### src/rtl/seq_divider_16by8.sv
`default_nettype none
// -----------------------------------------------------------------------------
// seq_divider_16by8 : iterative restoring divider, 2*DW / DW -> DW quotient and
//                     remainder, one quotient bit per clock, start/busy/done.
//                     Optional round-to-nearest stage: define DIV_ROUND_EN.
// Revision: 1.0
// -----------------------------------------------------------------------------
module seq_divider_16by8 #(
  parameter int DW = 8
) (
  input  logic            clk,
  input  logic            rst,
  input  logic            start,
  input  logic [2*DW-1:0] dividend,
  input  logic [DW-1:0]   divisor,
  output logic            busy,
  output logic            done,
  output logic [DW-1:0]   quotient,
  output logic [DW-1:0]   remainder,
  output logic            div_by_zero,
  output logic            overflow
);

  localparam int              CW       = $clog2(DW + 1);
  localparam logic [CW-1:0]   CNT_INIT = CW'(DW);
  localparam logic [CW-1:0]   CNT_ONE  = CW'(1);

  typedef enum logic [1:0] {
    IDLE  = 2'd0,
    CALC  = 2'd1,
`ifdef DIV_ROUND_EN
    ROUND = 2'd3,
`endif
    DONE  = 2'd2
  } state_e;

  state_e          state_q, state_d;
  logic [CW-1:0]   cnt_q, cnt_d;
  logic [DW-1:0]   rem_q, rem_d;
  logic [DW-1:0]   shl_q, shl_d;
  logic [DW-1:0]   quo_q, quo_d;
  logic [DW-1:0]   dvs_q, dvs_d;
  logic [DW-1:0]   quotient_q, quotient_d;
  logic [DW-1:0]   remainder_q, remainder_d;
  logic            dbz_q, dbz_d;
  logic            ovf_q, ovf_d;

  logic [DW-1:0]   dividend_hi;
  logic [DW-1:0]   dividend_lo;
  logic [DW:0]     trial;
  logic            trial_ge;
  logic [DW-1:0]   rem_next;
  logic [DW-1:0]   quo_next;

  assign dividend_hi = dividend[2*DW-1:DW];
  assign dividend_lo = dividend[DW-1:0];

  // One restoring step; compare and subtract are DW+1 bits so nothing wraps.
  assign trial    = {rem_q, shl_q[DW-1]};
  assign trial_ge = (trial >= {1'b0, dvs_q});
  assign rem_next = DW'(trial_ge ? (trial - {1'b0, dvs_q}) : trial);
  assign quo_next = {quo_q[DW-2:0], trial_ge};

`ifdef DIV_ROUND_EN
  logic            round_up;
  logic [DW-1:0]   quo_rounded;

  assign round_up    = ({rem_q, 1'b0} >= {1'b0, dvs_q});
  assign quo_rounded = (round_up && !(&quo_q)) ? (quo_q + DW'(1)) : quo_q;
`endif

  always_ff @(posedge clk or posedge rst) begin
    if (rst) begin
      state_q     <= IDLE;
      cnt_q       <= '0;
      rem_q       <= '0;
      shl_q       <= '0;
      quo_q       <= '0;
      dvs_q       <= '0;
      quotient_q  <= '0;
      remainder_q <= '0;
      dbz_q       <= 1'b0;
      ovf_q       <= 1'b0;
    end else begin
      state_q     <= state_d;
      cnt_q       <= cnt_d;
      rem_q       <= rem_d;
      shl_q       <= shl_d;
      quo_q       <= quo_d;
      dvs_q       <= dvs_d;
      quotient_q  <= quotient_d;
      remainder_q <= remainder_d;
      dbz_q       <= dbz_d;
      ovf_q       <= ovf_d;
    end
  end

  always_comb begin
    state_d     = state_q;
    cnt_d       = cnt_q;
    rem_d       = rem_q;
    shl_d       = shl_q;
    quo_d       = quo_q;
    dvs_d       = dvs_q;
    quotient_d  = quotient_q;
    remainder_d = remainder_q;
    dbz_d       = dbz_q;
    ovf_d       = ovf_q;

    case (state_q)
      IDLE: begin
        if (start) begin
          if (divisor == '0) begin
            quotient_d  = '1;
            remainder_d = dividend_lo;
            dbz_d       = 1'b1;
            ovf_d       = 1'b0;
            state_d     = DONE;
          end else if (dividend_hi >= divisor) begin
            // Upper half already >= divisor: the quotient needs more than DW bits.
            quotient_d  = '1;
            remainder_d = '0;
            dbz_d       = 1'b0;
            ovf_d       = 1'b1;
            state_d     = DONE;
          end else begin
            rem_d   = dividend_hi;
            shl_d   = dividend_lo;
            quo_d   = '0;
            dvs_d   = divisor;
            cnt_d   = CNT_INIT;
            dbz_d   = 1'b0;
            ovf_d   = 1'b0;
            state_d = CALC;
          end
        end
      end

      CALC: begin
        rem_d = rem_next;
        shl_d = {shl_q[DW-2:0], 1'b0};
        quo_d = quo_next;
        cnt_d = cnt_q - CNT_ONE;
        if (cnt_q == CNT_ONE) begin
`ifdef DIV_ROUND_EN
          state_d     = ROUND;
`else
          quotient_d  = quo_next;
          remainder_d = rem_next;
          state_d     = DONE;
`endif
        end
      end

`ifdef DIV_ROUND_EN
      ROUND: begin
        quotient_d  = quo_rounded;
        remainder_d = rem_q;
        state_d     = DONE;
      end
`endif

      DONE: begin
        state_d = IDLE;
      end

      default: begin
        state_d = IDLE;
      end
    endcase
  end

  always_comb begin
    busy = (state_q == CALC);
`ifdef DIV_ROUND_EN
    busy = busy || (state_q == ROUND);
`endif
  end

  assign done        = (state_q == DONE);
  assign quotient    = quotient_q;
  assign remainder   = remainder_q;
  assign div_by_zero = dbz_q;
  assign overflow    = ovf_q;

endmodule
`default_nettype wire
### config.mk
export PLATFORM = asap7
export DESIGN_NAME = seq_divider_16by8
export DESIGN_NICKNAME = d
export VERILOG_FILES = /design/src/rtl/seq_divider_16by8.sv
export SDC_FILE = /design/constraint.sdc
export NUM_CORES = 1
export LEC_CHECK = 0
export ABC_AREA = 0
export CAP_MARGIN = 40
export CORE_ASPECT_RATIO = 1.4
export CORE_UTILIZATION = 35
export CORNER = TC
export CTS_BUF_LIST = BUFx4_ASAP7_75t_R
export CTS_CLUSTER_DIAMETER = 50
export DETAILED_ROUTE_END_ITERATION = 6
export DONT_BUFFER_PORTS = 1
export GPL_ROUTABILITY_DRIVEN = 0
export PLACE_DENSITY = 0.59
export SYNTH_ARGS = -nofsm -noshare
export SYNTH_HDL_FRONTEND = slang
export SYNTH_SLANG_ARGS = --single-unit
### constraint.sdc
# times in ps, capacitances in fF
create_clock -name clk -period 300 [get_ports clk]
set_clock_uncertainty 5 [all_clocks]
set_input_delay 0 -clock clk [delete_from_list [all_inputs] [get_ports clk]]
set_output_delay 0 -clock clk [all_outputs]
set_load 1 [all_outputs]
### asap7_excerpts/config.mk
# Excerpt of asap7/config.mk
# The design's config.mk overrides what is set with ?=.
export DONT_USE_CELLS          = *x1p*_ASAP7* *xp*_ASAP7*
export DONT_USE_CELLS          += SDF* ICG*
export IO_PLACER_H             ?= M4
export IO_PLACER_V             ?= M5
export PLACE_DENSITY ?= 0.60
export MIN_ROUTING_LAYER       ?= M2
export MIN_CLK_ROUTING_LAYER   ?= M4
export MAX_ROUTING_LAYER       ?= M7
### asap7_excerpts/tech.lef
# Excerpt of asap7/lef/asap7_tech_1x_201209.lef
LAYER M2
  TYPE ROUTING ;
  DIRECTION HORIZONTAL ;
  WIDTH 0.018 ;
  PITCH 0.045 0.036 ;
END M2
LAYER M3
  TYPE ROUTING ;
  DIRECTION VERTICAL ;
  PITCH 0.036 ;
  WIDTH 0.018 ;
END M3
LAYER M4
  TYPE ROUTING ;
  DIRECTION HORIZONTAL ;
  PITCH 0.048 ;
  WIDTH 0.024 ;
END M4
LAYER M5
  TYPE ROUTING ;
  DIRECTION VERTICAL ;
  PITCH 0.048 ;
  WIDTH 0.024 ;
END M5
LAYER M6
  TYPE ROUTING ;
  DIRECTION HORIZONTAL ;
  PITCH 0.064 ;
  WIDTH 0.032 ;
END M6
LAYER M7
  TYPE ROUTING ;
  DIRECTION VERTICAL ;
  PITCH 0.064 ;
  WIDTH 0.032 ;
  TYPE ROUTING ;
  DIRECTION VERTICAL ;
END M7
# Excerpt of asap7/lef/asap7sc7p5t_28_R_1x_220121a.lef
SITE asap7sc7p5t
  CLASS CORE ;
  SIZE 0.054 BY 0.270 ;
END asap7sc7p5t
### asap7_excerpts/setRC.tcl
# Excerpt of asap7/setRC.tcl
# kohm/um and fF/um, for estimates until the routed wires are extracted.
set_layer_rc -layer M2 -resistance 4.62311E-02 -capacitance 1.84542E-01
set_layer_rc -layer M3 -resistance 3.63251E-02 -capacitance 1.53955E-01
set_layer_rc -layer M4 -resistance 2.03083E-02 -capacitance 1.89434E-01
set_layer_rc -layer M5 -resistance 1.93005E-02 -capacitance 1.71593E-01
set_layer_rc -layer M6 -resistance 1.18619E-02 -capacitance 1.76146E-01
set_layer_rc -layer M7 -resistance 1.25311E-02 -capacitance 1.47030E-01
set_wire_rc -signal -resistance 3.23151E-02 -capacitance 1.73323E-01
set_wire_rc -clock -resistance 5.13971E-02 -capacitance 1.44549E-01
### asap7_excerpts/cells.lib
/* Excerpt of the cell library that the flow read, with its values unchanged. Cells: for some kinds
   of gate, the type with the most total area after synthesis. It also covers part of the worst
   setup path after layout. Some of that path's arcs have their delay table, in full. All files have
   the units and conditions of the first. Other cells, attributes and tables are omitted. */
/* asap7/lib/NLDM/asap7sc7p5t_AO_RVT_TT_nldm_211120.lib.gz */
library (asap7sc7p5t_AO_RVT_TT_nldm_211120) {
  delay_model : table_lookup;
  capacitive_load_unit (1,ff);
  leakage_power_unit : "1pW";
  time_unit : "1ps";
  voltage_unit : "1V";
  nom_temperature : 25;
  nom_voltage : 0.7;
  operating_conditions (PVT_0P7V_25C) {
    process : 1;
    temperature : 25;
    voltage : 0.7;
  }
  cell (AOI21x1_ASAP7_75t_R) {
    area : 0.11664;
    leakage_power () {
      value : 126.959;
    }
    pin (Y) {
      direction : output;
      function : "(!A1 * !B) + (!A2 * !B)";
    }
    pin (A1) {
      direction : input;
      capacitance : 1.11252;
    }
    pin (A2) {
      direction : input;
      capacitance : 0.963289;
    }
    pin (B) {
      direction : input;
      capacitance : 1.13437;
    }
  }
}
/* asap7/lib/NLDM/asap7sc7p5t_INVBUF_RVT_TT_nldm_220122.lib.gz */
library (asap7sc7p5t_INVBUF_RVT_TT_nldm_211120) {
  lu_table_template (delay_template_7x7_x1) {
    variable_1 : input_net_transition;
    variable_2 : total_output_net_capacitance;
  }
  cell (INVx1_ASAP7_75t_R) {
    area : 0.04374;
    leakage_power () {
      value : 51.1588;
    }
    pin (Y) {
      direction : output;
      function : "!A";
      timing () {
        related_pin : "A";
        timing_sense : negative_unate;
        timing_type : combinational;
        cell_fall (delay_template_7x7_x1) {
          index_1 ("5, 10, 20, 40, 80, 160, 320");
          index_2 ("0.72, 1.44, 2.88, 5.76, 11.52, 23.04, 46.08");
          values ( \
            "6.00518, 8.39622, 13.0781, 22.4237, 41.1426, 78.379, 153.031", \
            "7.71302, 10.1596, 14.8368, 24.1492, 42.761, 80.0613, 154.617", \
            "10.1061, 13.3743, 18.4017, 27.697, 46.399, 83.5346, 158.105", \
            "13.269, 17.8226, 24.5832, 35.049, 53.655, 90.7296, 165.181", \
            "17.3575, 23.7179, 33.1966, 47.1425, 68.0362, 105.158, 179.514", \
            "22.5185, 31.2389, 44.3655, 63.7283, 92.1292, 134.491, 208.906", \
            "28.6074, 40.4989, 58.5851, 85.3283, 124.678, 182.428, 267.697" \
          );
        }
      }
    }
    pin (A) {
      direction : input;
      capacitance : 0.619928;
    }
  }
}
/* asap7/lib/NLDM/asap7sc7p5t_OA_RVT_TT_nldm_211120.lib.gz */
library (asap7sc7p5t_OA_RVT_TT_nldm_211120) {
  cell (OA21x2_ASAP7_75t_R) {
    area : 0.10206;
    leakage_power () {
      value : 177.822;
    }
    pin (Y) {
      direction : output;
      function : "(A1 * B) + (A2 * B)";
    }
    pin (A1) {
      direction : input;
      capacitance : 0.554684;
    }
    pin (A2) {
      direction : input;
      capacitance : 0.584891;
    }
    pin (B) {
      direction : input;
      capacitance : 0.572654;
    }
  }
}
/* asap7/lib/NLDM/asap7sc7p5t_SEQ_RVT_TT_nldm_220123.lib */
library (asap7sc7p5t_SEQ_RVT_TT_nldm_220123) {
  lu_table_template (delay_template_7x7) {
    variable_1 : input_net_transition;
    variable_2 : total_output_net_capacitance;
  }
  cell (DFFASRHQNx1_ASAP7_75t_R) {
    area : 0.37908;
    leakage_power () {
      value : 288.555;
    }
    pin (QN) {
      direction : output;
      function : "IQN";
      timing () {
        related_pin : "CLK";
        timing_sense : non_unate;
        timing_type : rising_edge;
        cell_rise (delay_template_7x7) {
          index_1 ("5, 10, 20, 40, 80, 160, 320");
          index_2 ("0.72, 1.44, 2.88, 5.76, 11.52, 23.04, 46.08");
          values ( \
            "51.286, 56.4726, 65.0016, 79.1087, 103.387, 149.391, 240.437", \
            "53.0107, 58.1956, 66.7304, 80.8384, 105.117, 151.12, 242.151", \
            "56.3661, 61.5683, 70.0939, 84.197, 108.496, 154.343, 245.679", \
            "61.9452, 67.1315, 75.668, 89.7751, 114.05, 160.054, 251.087", \
            "69.8395, 75.034, 83.5705, 97.6775, 121.97, 167.944, 259.157", \
            "80.5917, 85.7686, 94.3048, 108.414, 132.658, 178.637, 269.669", \
            "94.6007, 99.7828, 108.309, 122.414, 146.703, 192.672, 283.54" \
          );
        }
      }
    }
    pin (CLK) {
      direction : input;
      capacitance : 0.462899;
    }
    pin (D) {
      direction : input;
      capacitance : 0.561679;
    }
    pin (RESETN) {
      direction : input;
      capacitance : 0.73979;
    }
    pin (SETN) {
      direction : input;
      capacitance : 1.07945;
    }
    ff (IQN,IQNN) {
      clear : "!SETN";
      clocked_on : "CLK";
      next_state : "!D";
      preset : "!RESETN";
    }
  }
}
/* asap7/lib/NLDM/asap7sc7p5t_SIMPLE_RVT_TT_nldm_211120.lib.gz */
library (asap7sc7p5t_SIMPLE_RVT_TT_nldm_211120) {
  lu_table_template (delay_template_7x7_x1) {
    variable_1 : input_net_transition;
    variable_2 : total_output_net_capacitance;
  }
  cell (AND2x2_ASAP7_75t_R) {
    area : 0.08748;
    pin (Y) {
      direction : output;
      function : "(A * B)";
      timing () {
        related_pin : "B";
        timing_sense : positive_unate;
        timing_type : combinational;
        cell_fall (delay_template_7x7_x1) {
          index_1 ("5, 10, 20, 40, 80, 160, 320");
          index_2 ("1.44, 2.88, 5.76, 11.52, 23.04, 46.08, 92.16");
          values ( \
            "19.0076, 22.1021, 27.4, 37.0981, 55.9564, 93.4625, 168.359", \
            "20.6979, 23.8095, 29.1045, 38.8141, 57.6798, 95.1968, 170.106", \
            "24.3725, 27.4639, 32.7735, 42.4365, 61.305, 98.8263, 173.737", \
            "30.8326, 34.0313, 39.3245, 49.0644, 67.8802, 105.382, 180.273", \
            "39.9316, 43.3393, 48.9381, 58.8166, 77.7734, 115.191, 190.062", \
            "52.7046, 56.5145, 62.5248, 72.6568, 91.5942, 129.17, 203.843", \
            "70.514, 74.9035, 81.5415, 92.181, 111.274, 148.692, 223.792" \
          );
        }
      }
    }
    pin (A) {
      direction : input;
      capacitance : 0.483326;
    }
    pin (B) {
      direction : input;
      capacitance : 0.526322;
    }
  }
  cell (NAND2x1_ASAP7_75t_R) {
    area : 0.08748;
    leakage_power () {
      value : 91.2355;
    }
    pin (Y) {
      direction : output;
      function : "(!A) + (!B)";
    }
    pin (A) {
      direction : input;
      capacitance : 0.990183;
    }
    pin (B) {
      direction : input;
      capacitance : 0.990331;
    }
  }
}
* After elaboration in Yosys (flattened, before gate mapping) *
Index checks and enable logic that the tools add are counted.

word-level totals
  output and inout bits = 20
  word-level logic and storage cells = 67
  input port bits = 27
  flip-flop bits (word level) = 55

cells by class
  add/sub/neg operators = 2
  equal/unequal tests = 8
  muxes and demuxes = 35
  reductions and logical operators = 8
  magnitude comparators = 2
  bitwise operators = 2

operators with widths
  kind                                               count
  two-way mux 8 bit                                  15
  case mux 8 bit (2 select lines)                    4
  two-way mux 7 bit                                  3
  case mux 7 bit (2 select lines)                    1
  two-way mux 4 bit                                  3
  AND reduction 4 bit                                3
  >= comparator 9 x 8 -> 1 bit                       1
  >= comparator 8 bit                                1
  zero test 8 bit                                    1
  two-way mux 2 bit                                  4
  case mux 4 bit (2 select lines)                    1
  subtractor 8 bit                                   1
  != test 2 bit (second input constant)              3
  == test 4 x 1 -> 1 bit (second input constant)     1
  case mux 2 bit (2 select lines)                    1
  AND reduction 2 bit                                2
  subtractor 4 x 1 -> 4 bit (second input constant)  1
  two-way mux 1 bit                                  3
  != test 3 bit (second input constant)              1
  == test 2 x 1 -> 1 bit (second input constant)     1
  == test 2 bit (second input constant)              1
  zero test 2 bit                                    1
  != test 2 x 1 -> 1 bit (second input constant)     1
  inverter 1 bit                                     2
  nonzero test 2 bit                                 1

* Longest topological paths before layout *
  word-level depth = 5
  mapped depth = 10
  mapped depth without buffers = 9

* Least setup slack after synthesis *
Ideal clock, no wire load.

  path kind = register -> register
  start = register dvs_q[0]
  end = register remainder_q[4], in the netlist remainder[4]
  path slack = -41.4 ps
  arrival = 328.0 ps
  stages on the path, launching flop included = 10
  setup time = 8.4 ps
  cell sequence = DFFASRHQNx1 -> INVx1 -> AND2x2 -> FAx1 -> MAJx2 -> MAJx2 -> XNOR2x2 -> OA211x2 -> AO221x1 -> OA21x2

between the ends
  cells in the longest elaborated chain, start to end = 4
  elaborated cells between the ends (all ways) = 5
  classes of those cells = add/sub (1); order compare (1); mux (3)

ends and longest elaborated chain
  element                                                           RTL line  RTL
  start, declared                                                   42        logic [DW-1:0] dvs_q, dvs_d;
  start signal, assigned                                            90        dvs_q <= dvs_d;
  subtractor 8 bit or >= comparator 9 x 8 -> 1 bit (tied branches)  61, 60
  two-way mux 8 bit (*)                                             61        assign rem_next = DW'(trial_ge ? (trial - {1'b0, dvs_q}) : trial);
  two-way mux 8 bit (*)                                             144       if (cnt_q == CNT_ONE) begin
  case mux 8 bit (2 select lines) (*)                               110       case (state_q)
  end signal, assigned                                              92        remainder_q <= remainder_d;
  end, declared                                                     44        logic [DW-1:0] remainder_q, remainder_d;

Mark *: on every way between the ends. The rest lies on a longest branch, timed or not. The select of a mux whose other input is x is not followed.
A chain may end at the register's enable or synchronous reset.

* Final worst setup path *
Ends and elaborated chain as after synthesis.

* Cells and area after synthesis, for the excerpt's cell types *
instances and area
  cell type         count  area of all instances (µm²)
  DFFASRHQNx1       55     20.849
  INVx1             48     2.100
  OA21x2            20     2.041
  AOI21x1           17     1.983
  NAND2x1           21     1.837
  AND2x2            16     1.400
  other types (44)  176    21.272
  total             353    51.482

* Cell delays on the worst setup path of the routed design *
Extracted parasitics: loads include the wires, and delays are computed at the effective capacitance, not at the whole load.

start of the path
  path kind = register -> register
  launch clock arrival = 60.6 ps

arc by arc
  cell type    pins       edges         wire delay to the input (ps)  input transition (ps)  fanout  load (fF)  arc delay (ps)
  DFFASRHQNx1  CLK -> QN  rise -> rise  0.0                           32.2                   2       1.65       66.1
  INVx1        A -> Y     rise -> fall  0.2                           28.4                   2       1.30       14.5
  AND2x2       B -> Y     fall -> fall  0.1                           15.7                   1       1.61       23.1
  FAx1         CI -> CON  fall -> rise  0.1                           11.1                   3       2.12       31.5
  MAJx2        A -> Y     rise -> rise  0.3                           60.4                   1       0.79       34.7
  MAJx2        A -> Y     rise -> rise  0.1                           11.3                   1       1.14       23.2
  XNOR2x2      A -> Y     rise -> fall  0.1                           11.3                   2       1.13       35.0
  OA211x2      C -> Y     fall -> fall  0.1                           10.8                   2       1.37       38.7
  AO221x1      C -> Y     fall -> fall  0.1                           15.0                   1       0.68       31.6
  OA21x2       A2 -> Y    fall -> fall  0.0                           11.8                   1       0.61       23.7

at the end point
  arrival = 383.9 ps
  data required time = 356.7 ps
  path slack = -27.2 ps

==> metrics.csv <==
stage;metric;value;unit
outcome;status;finished with violations;
outcome;failing checks;setup timing;
routing;Routed Antenna Nets;0;
yosys;leading post-synthesis cells by cell area;DFFASRHQNx1, INVx1, OA21x2;
yosys;top-count cell post-synth;DFFASRHQNx1;
routing;total wire length;1.27;mm
grt;largest net degree at the start of global routing;56;
cts;Root Driver;BUFx4;
setup_path;worst reg2reg startpoint;dvs_q[0]$_DFFE_PP0P_;
yosys;Synth top area share;40.5;%
yosys;Synth Warn #;1;
yosys;commonest register cell after synthesis;DFFASRHQNx1;
floorplanning;Initial Util;35.9;%
sta;Fmax;3.06;GHz
placement;# port buffers;0;
yosys;async set-reset flop share out of synthesis;100;%
sta;Slew Limit Fails;0;
sta;Final setup viols;24;
grt;GRT Resource Usage Total;7.79;%
sta;Rel. slew slack;61.8;%
yosys;library cells used by synthesis;50;
routing;DR iter-0 viols;124;
run;Max-cap violations;0;
placement;placed wire-length estimate;919;um
setup_path;Max FO, Critical Path;3;
worst_hold_path;worst hold path type;in2reg;
setup_path;Required @ worst endpoint;357;ps
routing;vias per inst;6.34;
power_and_ir_drop;Static Leak;49.2;nW
yosys;dominant cell type by area after synthesis;DFFASRHQNx1;
yosys;Mapped Avg Cell Area;0.146;um^2
yosys;mapped cell area;51.5;um^2
yosys;Seq/Total Area, Yosys;40.5;%
cts;register clock-pin slew on the reported worst setup and hold paths;32;ps
worst_hold_path;hold path start;dividend[3];
cells_and_area;share of layout cells above drive strength 1;48.6;%
cells_and_area;Core Util, Final;48.5;%
cts;Clock Latency Late Sink;63;ps
yosys;Commonest cells post-synth;DFFASRHQNx1, INVx1, NAND2x1, OA21x2, AOI21x1;
setup_path;Crit Path Category;reg2reg;
floorplanning;full die area;200;um^2
setup_path;Reg2Reg Setup Slack;-27;ps
sta;Final Hold Fails;0;
floorplanning;Ports;47;
floorplanning;total core area;143;um^2
yosys;#FFs+latches synth;55;
yosys;post-synthesis simple-gate area fraction;16.1;%
grt;first-pass GRT wire length;1.98;mm
worst_hold_path;hold worst-path end;remainder[3]$_DFFE_PP0P_;
yosys;largest family of logic cells by synthesized area;compound AO/OA/AOI/OAI gates;
placement;Placed Cells;544;
routing;Vias;4179;
cells_and_area;nets;582;
cts;Num CTS Buffers;5;
cells_and_area;fill count;790;
sta;RSZ-0062 raised after global routing;yes;
yosys;xor/xnor cell area share of the yosys netlist;5.13;%
routing;Remaining DRCs;0;
cells_and_area;non-filler cells, final;659;
cells_and_area;# diodes;0;
power_and_ir_drop;PD cells;24600;mW/mm^2
cells_and_area;synthesis-to-finish area growth;34.9;%
yosys;Adder-Cell Fraction of Synth Area;1.42;%
cts;H-tree depth;2;
sta;slew at the pin closest to its max-slew limit;122;ps
sta;PnR worst setup slack;-27.2;ps
setup_path;Setup crit end kind;flop;
sta;fin crit share;109;%
power_and_ir_drop;Max VDD drop;6.18;mV
sta;setup TNS;-301;ps
cts;clock sinks;55;
setup_path;WP data arrival;384;ps
cts;Max clock buf depth;2;
yosys;Cells after Synth;353;
grt;overflow left after global routing;0;
routing;WL/cell;1.93;um
floorplanning;Core Rows;52;
routing;DRT Pass-1 Iters;3;
yosys;Compound-Gate Fraction of Synth Area;29.0;%
floorplanning;die width;12.3;um
floorplanning;Die Y-Extent;16.4;um
worst_hold_path;hold path cells;4;
sta;min cycle time layout;327;ps
setup_path;startpoint types;flop;
grt;number of global-route vias before repair;4073;
setup_path;R2R depth;9;
setup_path;worst flop-to-flop path endpoint;remainder[4]$_DFFE_PP0P_;
cts;CTS tree;built;
-- worst max-delay path, cell delays in order (launching register included) --
cell         delay [ps]
DFFASRHQNx1          66
INVx1                14
AND2x2               23
FAx1                 32
MAJx2                35
MAJx2                23
XNOR2x2              35
OA211x2              39
AO221x1              32
OA21x2               24
-- logic make-up (layout without fill, tap and decap cells) --
logic type,Yosys count,after routing
buffers and inverters,68,216
and+or+nand+nor,87,87
DFF,55,55
adders and majority gates,5,5
AOI/OAI and AO/OA,121,121
other,1,55
xor gates and xnor gates,16,16
-- worst max-delay path by stage --
| stage | from | end | slack [ps] |
|---|---|---|---|
| after floorplan | dvs_q[0]$_DFFE_PP0P_ | remainder[4]$_DFFE_PP0P_ | -41 |
| after global placement | shl_q[7]$_DFFE_PP0P_ | remainder[4]$_DFFE_PP0P_ | -30 |
| after detailed placement | shl_q[7]$_DFFE_PP0P_ | remainder[4]$_DFFE_PP0P_ | -33 |
| after CTS | dvs_q[0]$_DFFE_PP0P_ | remainder[4]$_DFFE_PP0P_ | -28 |
| after global routing | dvs_q[0]$_DFFE_PP0P_ | remainder[4]$_DFFE_PP0P_ | -36 |
| final | dvs_q[0]$_DFFE_PP0P_ | remainder[4]$_DFFE_PP0P_ | -27 |
-- flip-flops by register name (all words and copies together), names as in the netlist --
| signal | flops |
|---|---|
| quotient | 8 |
| quo_q | 7 |
| dvs_q | 8 |
| cnt_q | 4 |
| remainder | 8 |
| shl_q | 8 |
| overflow | 1 |
| div_by_zero | 1 |
| state_q | 2 |
| rem_q | 8 |
-- layout make-up --
type | instances | area, um^2 | share of cell area (%)
Multi-Input combinational cell | 229 | 27.1 | 39.0
Sequential cell | 55 | 20.8 | 30.0
Timing Repair Buffer | 156 | 12.7 | 18.3
Tap cell | 104 | 3.03 | 4.37
Tie cell | 55 | 2.41 | 3.46
Inverter | 52 | 2.36 | 3.40
Clock buffer | 5 | 0.510 | 0.735
Clock inverter | 3 | 0.510 | 0.735
-- cells in the final DEF (no fill, tap or decap), drive strengths merged, types with 5 or more instances in the layout --
cell and count:
AOI21 17, OAI22 8, DFFASRHQN 55, OAI21 13, BUF 161, INV 54
AND3 18, AO21 18, XNOR2 14, OA22 5, OA21 20, AND2 16
OR3 13, TIEHI 55, OA211 16, NAND2 24
-- what timing repair did --
action,in CTS,in global routing
cloned,0,0
gates resized for setup,4,2
pin swaps,24,15
endpoints found under the hold margin,89,24
hold buffers,96,2
endpoints found under the setup margin,23,28
setup buffers,6,3
-- power breakdown --
part           internal (mW)  switching, mW
clock                 0.0369         0.0797
sequential             0.362         0.0874
combinational          0.621          0.522
total                   1.02          0.689
-- metal layers --
metal / vias to the layer above / global-route usage, % / wire length [um]
M6: 0 / 0 / 0
M7: - / 0 / 0
M3: 195 / 18.6 / 720
M4: 37 / 1.63 / 77
M1: 1563 / - / -
M5: 0 / 2.09 / 37
M2: 2384 / 14.9 / 437
-- metrics by stage --
stage	total power, mW	worst slack [ps]	area, um^2	hold slack (ps)
after detailed placement	1.50	-32.6	59.9	2.34
after global placement	1.49	-29.6	59.9	2.28
after floorplan	1.26	-41.4	54.0	1.74
final	1.71	-27.2	69.5	1.44
after CTS	1.70	-28.3	68.8	0.328
after global routing	1.77	-35.6	69.5	0.938
Note: power is estimated with default switching activity, not from simulation.
